==> src/rtl/psum_requant_packer.sv <==
// Requantizes a signed partial-sum stream to int8 (bias, scale, shift, ReLU, saturate) and packs PACK bytes per word.
// Define PSUM_REQUANT_ROUND_EN for round-half-up shifting; the default build truncates toward -inf.
module psum_requant_packer #(
    parameter int PSUM_BW  = 32,
    parameter int OUT_BW   = 8,
    parameter int PACK     = 4,
    parameter int MULT_BW  = 16,
    parameter int SHIFT_BW = 6,
    parameter int CNT_BW   = 16
) (
    input  logic                   clk,
    input  logic                   reset,
    input  logic                   start,
    input  logic [CNT_BW-1:0]      cfg_num,
    input  logic [PSUM_BW-1:0]     cfg_bias,
    input  logic [MULT_BW-1:0]     cfg_mult,
    input  logic [SHIFT_BW-1:0]    cfg_shift,
    input  logic                   cfg_relu,
    input  logic                   psum_valid,
    output logic                   psum_ready,
    input  logic [PSUM_BW-1:0]     psum_data,
    output logic                   out_valid,
    input  logic                   out_ready,
    output logic [PACK*OUT_BW-1:0] out_data,
    output logic                   out_last,
    output logic                   busy,
    output logic                   done,
    output logic [1:0]             dbg_state
);
    localparam int S1_BW   = PSUM_BW + 1;
    localparam int S2_BW   = PSUM_BW + MULT_BW + 2;
    localparam int SX_BW   = S2_BW + 1;
    localparam int OUT_W   = PACK * OUT_BW;
    localparam int LANE_BW = (PACK > 1) ? $clog2(PACK) : 1;
    localparam logic [LANE_BW-1:0] LANE_MAX = LANE_BW'(PACK - 1);
    localparam logic signed [SX_BW-1:0] SAT_MAX = SX_BW'((1 << (OUT_BW - 1)) - 1);
    localparam logic signed [SX_BW-1:0] SAT_MIN = -SAT_MAX - SX_BW'(1);

    typedef enum logic [1:0] {IDLE, RUN, DRAIN, DONE} state_t;

    // Handshakes: a transfer happens on a rising edge where valid && ready are both high.
    // The producer holds data stable while valid && !ready; ready never depends on valid.
    state_t                     state_q, state_d;
    logic [CNT_BW-1:0]          num_q, num_d;
    logic [PSUM_BW-1:0]         bias_q, bias_d;
    logic [MULT_BW-1:0]         mult_q, mult_d;
    logic [SHIFT_BW-1:0]        shift_q, shift_d;
    logic                       relu_q, relu_d;
    logic [CNT_BW-1:0]          in_cnt_q, in_cnt_d;
    logic                       s1_v_q, s1_v_d, s1_last_q, s1_last_d;
    logic signed [S1_BW-1:0]    s1_q, s1_d;
    logic                       s2_v_q, s2_v_d, s2_last_q, s2_last_d;
    logic signed [S2_BW-1:0]    s2_q, s2_d;
    logic                       s3_v_q, s3_v_d, s3_last_q, s3_last_d;
    logic [OUT_BW-1:0]          s3_q, s3_d;
    logic [LANE_BW-1:0]         lane_q, lane_d;
    logic [OUT_W-1:0]           pack_q, pack_d;
    logic                       out_valid_q, out_valid_d;
    logic [OUT_W-1:0]           out_data_q, out_data_d;
    logic                       out_last_q, out_last_d;
    logic                       busy_q, busy_d;
    logic                       done_q, done_d;

    logic                       adv, accept;
    logic signed [SX_BW-1:0]    rnd, shifted;
    logic [OUT_W-1:0]           word;

    assign adv        = !out_valid_q || out_ready;
    assign psum_ready = adv && (state_q == RUN) && (in_cnt_q < num_q);
    assign accept     = psum_valid && psum_ready;

    assign out_valid = out_valid_q;
    assign out_data  = out_data_q;
    assign out_last  = out_last_q;
    assign busy      = busy_q;
    assign done      = done_q;
    assign dbg_state = state_q;

    // Stage-3 arithmetic: optional rounding, shift, ReLU, saturation.
    always_comb begin
        rnd = SX_BW'(s2_q);
`ifdef PSUM_REQUANT_ROUND_EN
        if (shift_q != '0)
            rnd = rnd + (SX_BW'(1) << (shift_q - SHIFT_BW'(1)));
`endif
        shifted = rnd >>> shift_q;
        if (relu_q && shifted[SX_BW-1])
            shifted = '0;
        if (shifted > SAT_MAX)
            s3_d = SAT_MAX[OUT_BW-1:0];
        else if (shifted < SAT_MIN)
            s3_d = SAT_MIN[OUT_BW-1:0];
        else
            s3_d = shifted[OUT_BW-1:0];
    end

    always_comb begin
        state_d     = state_q;
        num_d       = num_q;
        bias_d      = bias_q;
        mult_d      = mult_q;
        shift_d     = shift_q;
        relu_d      = relu_q;
        in_cnt_d    = in_cnt_q;
        s1_v_d      = s1_v_q;
        s1_last_d   = s1_last_q;
        s1_d        = s1_q;
        s2_v_d      = s2_v_q;
        s2_last_d   = s2_last_q;
        s2_d        = s2_q;
        s3_v_d      = s3_v_q;
        s3_last_d   = s3_last_q;
        lane_d      = lane_q;
        pack_d      = pack_q;
        out_valid_d = out_valid_q;
        out_data_d  = out_data_q;
        out_last_d  = out_last_q;
        word        = pack_q;

        if (out_valid_q && out_ready)
            out_valid_d = 1'b0;

        // All stages move together; a stalled output word freezes the whole pipe.
        if (adv) begin
            s1_v_d    = accept;
            s1_last_d = (in_cnt_q == num_q - CNT_BW'(1));
            s1_d      = S1_BW'($signed(psum_data)) + S1_BW'($signed(bias_q));
            s2_v_d    = s1_v_q;
            s2_last_d = s1_last_q;
            s2_d      = S2_BW'(s1_q) * S2_BW'($signed({1'b0, mult_q}));
            s3_v_d    = s2_v_q;
            s3_last_d = s2_last_q;
            if (s3_v_q) begin
                word[int'(lane_q)*OUT_BW +: OUT_BW] = s3_q;
                if (lane_q == LANE_MAX || s3_last_q) begin
                    out_data_d  = word;
                    out_valid_d = 1'b1;
                    out_last_d  = s3_last_q;
                    pack_d      = '0;
                    lane_d      = '0;
                end else begin
                    pack_d = word;
                    lane_d = lane_q + LANE_BW'(1);
                end
            end
        end

        if (accept)
            in_cnt_d = in_cnt_q + CNT_BW'(1);

        case (state_q)
            IDLE: begin
                if (start) begin
                    num_d    = cfg_num;
                    bias_d   = cfg_bias;
                    mult_d   = cfg_mult;
                    shift_d  = cfg_shift;
                    relu_d   = cfg_relu;
                    in_cnt_d = '0;
                    lane_d   = '0;
                    pack_d   = '0;
                    state_d  = (cfg_num == '0) ? DONE : RUN;
                end
            end
            RUN: begin
                if (accept && (in_cnt_q + CNT_BW'(1) == num_q))
                    state_d = DRAIN;
            end
            DRAIN: begin
                if (out_valid_q && out_ready && out_last_q)
                    state_d = DONE;
            end
            default: state_d = IDLE;
        endcase

        busy_d = (state_d == RUN) || (state_d == DRAIN);
        done_d = (state_d == DONE);
    end

    always_ff @(posedge clk) begin
        if (reset) begin
            state_q     <= IDLE;
            num_q       <= '0;
            bias_q      <= '0;
            mult_q      <= '0;
            shift_q     <= '0;
            relu_q      <= 1'b0;
            in_cnt_q    <= '0;
            s1_v_q      <= 1'b0;
            s1_last_q   <= 1'b0;
            s1_q        <= '0;
            s2_v_q      <= 1'b0;
            s2_last_q   <= 1'b0;
            s2_q        <= '0;
            s3_v_q      <= 1'b0;
            s3_last_q   <= 1'b0;
            s3_q        <= '0;
            lane_q      <= '0;
            pack_q      <= '0;
            out_valid_q <= 1'b0;
            out_data_q  <= '0;
            out_last_q  <= 1'b0;
            busy_q      <= 1'b0;
            done_q      <= 1'b0;
        end else begin
            state_q     <= state_d;
            num_q       <= num_d;
            bias_q      <= bias_d;
            mult_q      <= mult_d;
            shift_q     <= shift_d;
            relu_q      <= relu_d;
            in_cnt_q    <= in_cnt_d;
            s1_v_q      <= s1_v_d;
            s1_last_q   <= s1_last_d;
            s1_q        <= s1_d;
            s2_v_q      <= s2_v_d;
            s2_last_q   <= s2_last_d;
            s2_q        <= s2_d;
            s3_v_q      <= s3_v_d;
            s3_last_q   <= s3_last_d;
            if (adv)
                s3_q    <= s3_d;
            lane_q      <= lane_d;
            pack_q      <= pack_d;
            out_valid_q <= out_valid_d;
            out_data_q  <= out_data_d;
            out_last_q  <= out_last_d;
            busy_q      <= busy_d;
            done_q      <= done_d;
        end
    end
endmodule

==> config.mk <==
export PLATFORM = ihp-sg13g2
export DESIGN_NAME = psum_requant_packer
export DESIGN_NICKNAME = d
export VERILOG_FILES = /design/src/rtl/psum_requant_packer.sv
export SDC_FILE = /design/constraint.sdc
export NUM_CORES = 2
export LEC_CHECK = 0
export BUFFER_PORTS_ARGS = -buffer_cell sg13g2_buf_2
export CORE_MARGIN = 20
export CORE_UTILIZATION = 46
export CTS_BUF_LIST = sg13g2_buf_16
export CTS_CLUSTER_SIZE = 4
export DETAILED_ROUTE_END_ITERATION = 8
export PLACE_DENSITY_LB_ADDON = 0.1
export SETUP_SLACK_MARGIN = 0.1
export SLEW_MARGIN = 20
export SYNTH_ARGS = -nofsm -noshare
export SYNTH_HDL_FRONTEND = slang
export SYNTH_SLANG_ARGS = --single-unit
==> constraint.sdc <==
create_clock -name clk -period 5.75 [get_ports clk]
set_clock_uncertainty 0.05 [all_clocks]
set_input_delay 0.2875 -clock clk [delete_from_list [all_inputs] [get_ports clk]]
set_output_delay 0.2875 -clock clk [all_outputs]
set_load 0.01 [all_outputs]
==> qor.yml <==
synthesis:
  synth_area_leaders: "dfrbpq_1 16%, xnor2_1 15%, nand2_1 10%"
  ys.flop_type: "dfrbpq_1"
  yosysSeqAreaShare_pct: 15.89
  synthCells: 6789
  yosys-top-cells-count: "1089 x nand2_1, 803 x xnor2_1, 599 x o21ai_1, 585 x nor2_1, 532 x buf_1"
  syn_avg_cell_area_um2: 11.63
  ys.warnings.count: 1
  yosysMostFrequentCell: "nand2_1"
  ys_seq_elements: 256
  synth.largest_area_cell: "dfrbpq_1"
  yosysTopAreaCellShare_pct: 15.89
  synth_area_um2: 78940
  synth_cell_types: 40
critical_path:
  path_max_fanout: 8
  cp-end-kind: "flop"
  start_kind: "flop"
  crit_top_cell: "xnor2_1"
  crit_required_ns: 5.91
  crit_slowest_cell: "xnor2_1"
  arrival_ns: 5.46
  max_stage_delay_ns: 0.33
  crit_type: "flop to flop"
routing:
  wl_metal2_um: 90820
  wl_metal3_um: 83630
  viasPerCell: 6.151
  wire_per_inst_um: 25.03
  vias: 44190
  metal4WireLength_um: 5366
  wirelength_um: 179800
  drtPass1Iterations: 5
  ant_nets: 0
  drc_errors: 0
  drt_iter0_markers: 2041
layout:
  fillers: 10540
  multi_input_area_um2: 58510
  nets: 7294
  layout-area-overhead-vs-synth_pct: 6.675
  insertedDiodeCount: 0
  drive_gt1_share_pct: 5.484
  ff_latch_area_um2: 12560
  fin_area_um2: 84210
die:
  ioPinCount: 147
  coreArea_um2: 168900
  die_area_um2: 206400
  initial_core_util_pct: 46.73
  die_w_um: 454.3
  tapCellCount: 0
  rows: 108
  fp.dieH_um: 454.3
pwr:
  p_clk_share_pct: 31.7
  p_sw_mw: 2.921
  leakagePower_nw: 5620
  p_sw_share_pct: 32.46
  finalPower_mw: 8.998
  comb_power_share_pct: 37.1
  powerDensity_nw_per_um2: 106.9
  p_seq_share_pct: 31.2
  peakVddDrop_v: 0.005212
  internal_power_mw: 6.072
clocking:
  cts_made_buffers: 81
  cts_buffer_depth: 3
  clock_latency_ns: 0.35
  clk_pin_slew_ns: 0.02
  htree_levels: 4
  cts_tree: "built"
  clockRootBuffer: "buf_16"
  cts_sinks: 256
global_routing:
  grt_max_degree: 17
  grt_antenna_before_repair: 1
  gr-total-overflow: 0
  groute.usage.overall_pct: 10.87
  grt_use_metal2_pct: 25.24
  grt_pass1_wl_um: 274900
  first_global_vias: 42440
  grt.busiest_layer: "Metal2"
  use_metal3_pct: 18.71
  grt_use_metal4_pct: 0.08209
timing:
  finalHoldViolCount: 0
  setup_tns_ns: 0
  drv_slew: 0
  layout_min_cycle_time_ns: 5.295
  drv_fanout: 1
  finalCritPeriodShare_pct: 92.09
  tightestPinTransition_ns: 1.234
  relSlewSlack_pct: 50.77
  fmax_mhz: 188.8
  setup-violations-final: 0
  grt_setup_unrepaired: "false"
place:
  placed_area_um2: 79060
  gp_congestion: 0.5071
  place_hpwl_um: 150000
  numPortBuffers: 146
status:
  status: "finished with violations"
  violations: "fanout limit"
hold_path:
  hold_class: "primary input to flop"
flow_run:
  drv_cap: 0
power by group through the flow:
stage,logic [mW],registers (mW),clock network [mW]
2_1_floorplan,2.71,2.71,0
3_3_place_gp,3.19,2.82,0
3_5_place_dp,3.23,2.83,0
4_1_cts,3.25,2.81,2.87
5_1_grt,3.69,2.83,2.97
6_report,3.34,2.81,2.85
layout by cell type, fill, tap and decap left out, types with 9 or more instances in the layout:
cell / instances
a21o_1: 145
a21oi_1: 503
a21oi_2: 9
a221oi_1: 72
a22oi_1: 200
and2_1: 190
and3_1: 27
and4_1: 17
buf_1: 514
buf_16: 81
buf_2: 244
buf_4: 9
buf_8: 9
dfrbpq_1: 244
dfrbpq_2: 12
dlygate4sd3_1: 24
inv_1: 167
mux2_1: 238
mux4_1: 11
nand2_1: 1085
nand2b_1: 129
nand3_1: 118
nand3b_1: 25
nand4_1: 111
nor2_1: 584
nor2b_1: 96
nor3_1: 156
nor4_1: 48
o21ai_1: 599
or2_1: 125
or3_1: 22
tiehi: 256
xnor2_1: 803
xor2_1: 273
critical path: cells and delay by family, from the launching register on:
kind / cells / cell delay [ns]
buf+inv: 6 / 0.85
compound gates: 11 / 1.21
simple gates: 9 / 1.14
flops: 1 / 0.27
xor+xnor: 9 / 1.65
repair_timing:
action                                 CTS  global route
resized for setup                        0            71
setup endpoints to repair                0             9
endpoints found under the hold margin   22             2
hold buffers                            22             2
setup buffers                            0           103
worst paths after layout:
kind	start	endpoint	slack [ns]	depth (start not counted)
worst min-delay path	cfg_bias[28]	bias_q[28]	0.08	3
worst max register to register	s1_q[11]	s2_q[47]	0.45	35
worst max-delay path	s1_q[11]	s2_q[47]	0.45	35
worst min register to register	pack_q[29]	pack_q[29]	0.22	1
state kept, by name, indices dropped and copies added, names as in the netlist, 2 cells and up:
signal / count
s2_q: 50
s1_q: 33
bias_q: 32
out_data: 32
pack_q: 32
in_cnt_q: 16
mult_q: 16
num_q: 16
s3_q: 8
shift_q: 6
dbg_state: 2
lane_q: 2
layer usage:
layer / share of wire (%) / up-vias
Metal2: 50 / 20000
Metal3: 47 / 893
Metal1: - / 23300
Metal4: 3.0 / 4
Metal5: 0.010 / -
cell type report:
class                   instances  share of cell area (%)
repair buffers                800                   7.931
tie cells                     256                   2.206
inverters                     169                   1.097
clock buffers                  81                   4.363
multi-input cells            5622                   69.48
flip-flops and latches        256                   14.92
through the flow:
step | setup slack, ns | instances | hold WS (ns) | util (%)
after floorplan | 1.428 | 7044 | 0.2045 | -
after global placement | 0.1499 | 6976 | 0.2136 | 46.81
after detailed placement | 0.1113 | 6976 | 0.2145 | 46.81
after CTS | 0.1120 | 7079 | 0.001924 | 49.20
after global routing | 0.07144 | 7184 | 0.01685 | 49.85
final | 0.4546 | 7184 | 0.08106 | 49.85
cells by family after synthesis:
family                 synth area share [%]
AND/OR/NAND/NOR                       29.00
AO/OA/AOI/OAI                         19.24
XOR/XNOR                              19.79
buffers and inverters                 10.07
flip-flops                            15.89
multiplexers                          6.002
other                              0.009195
(Power assumes the default switching activity.)
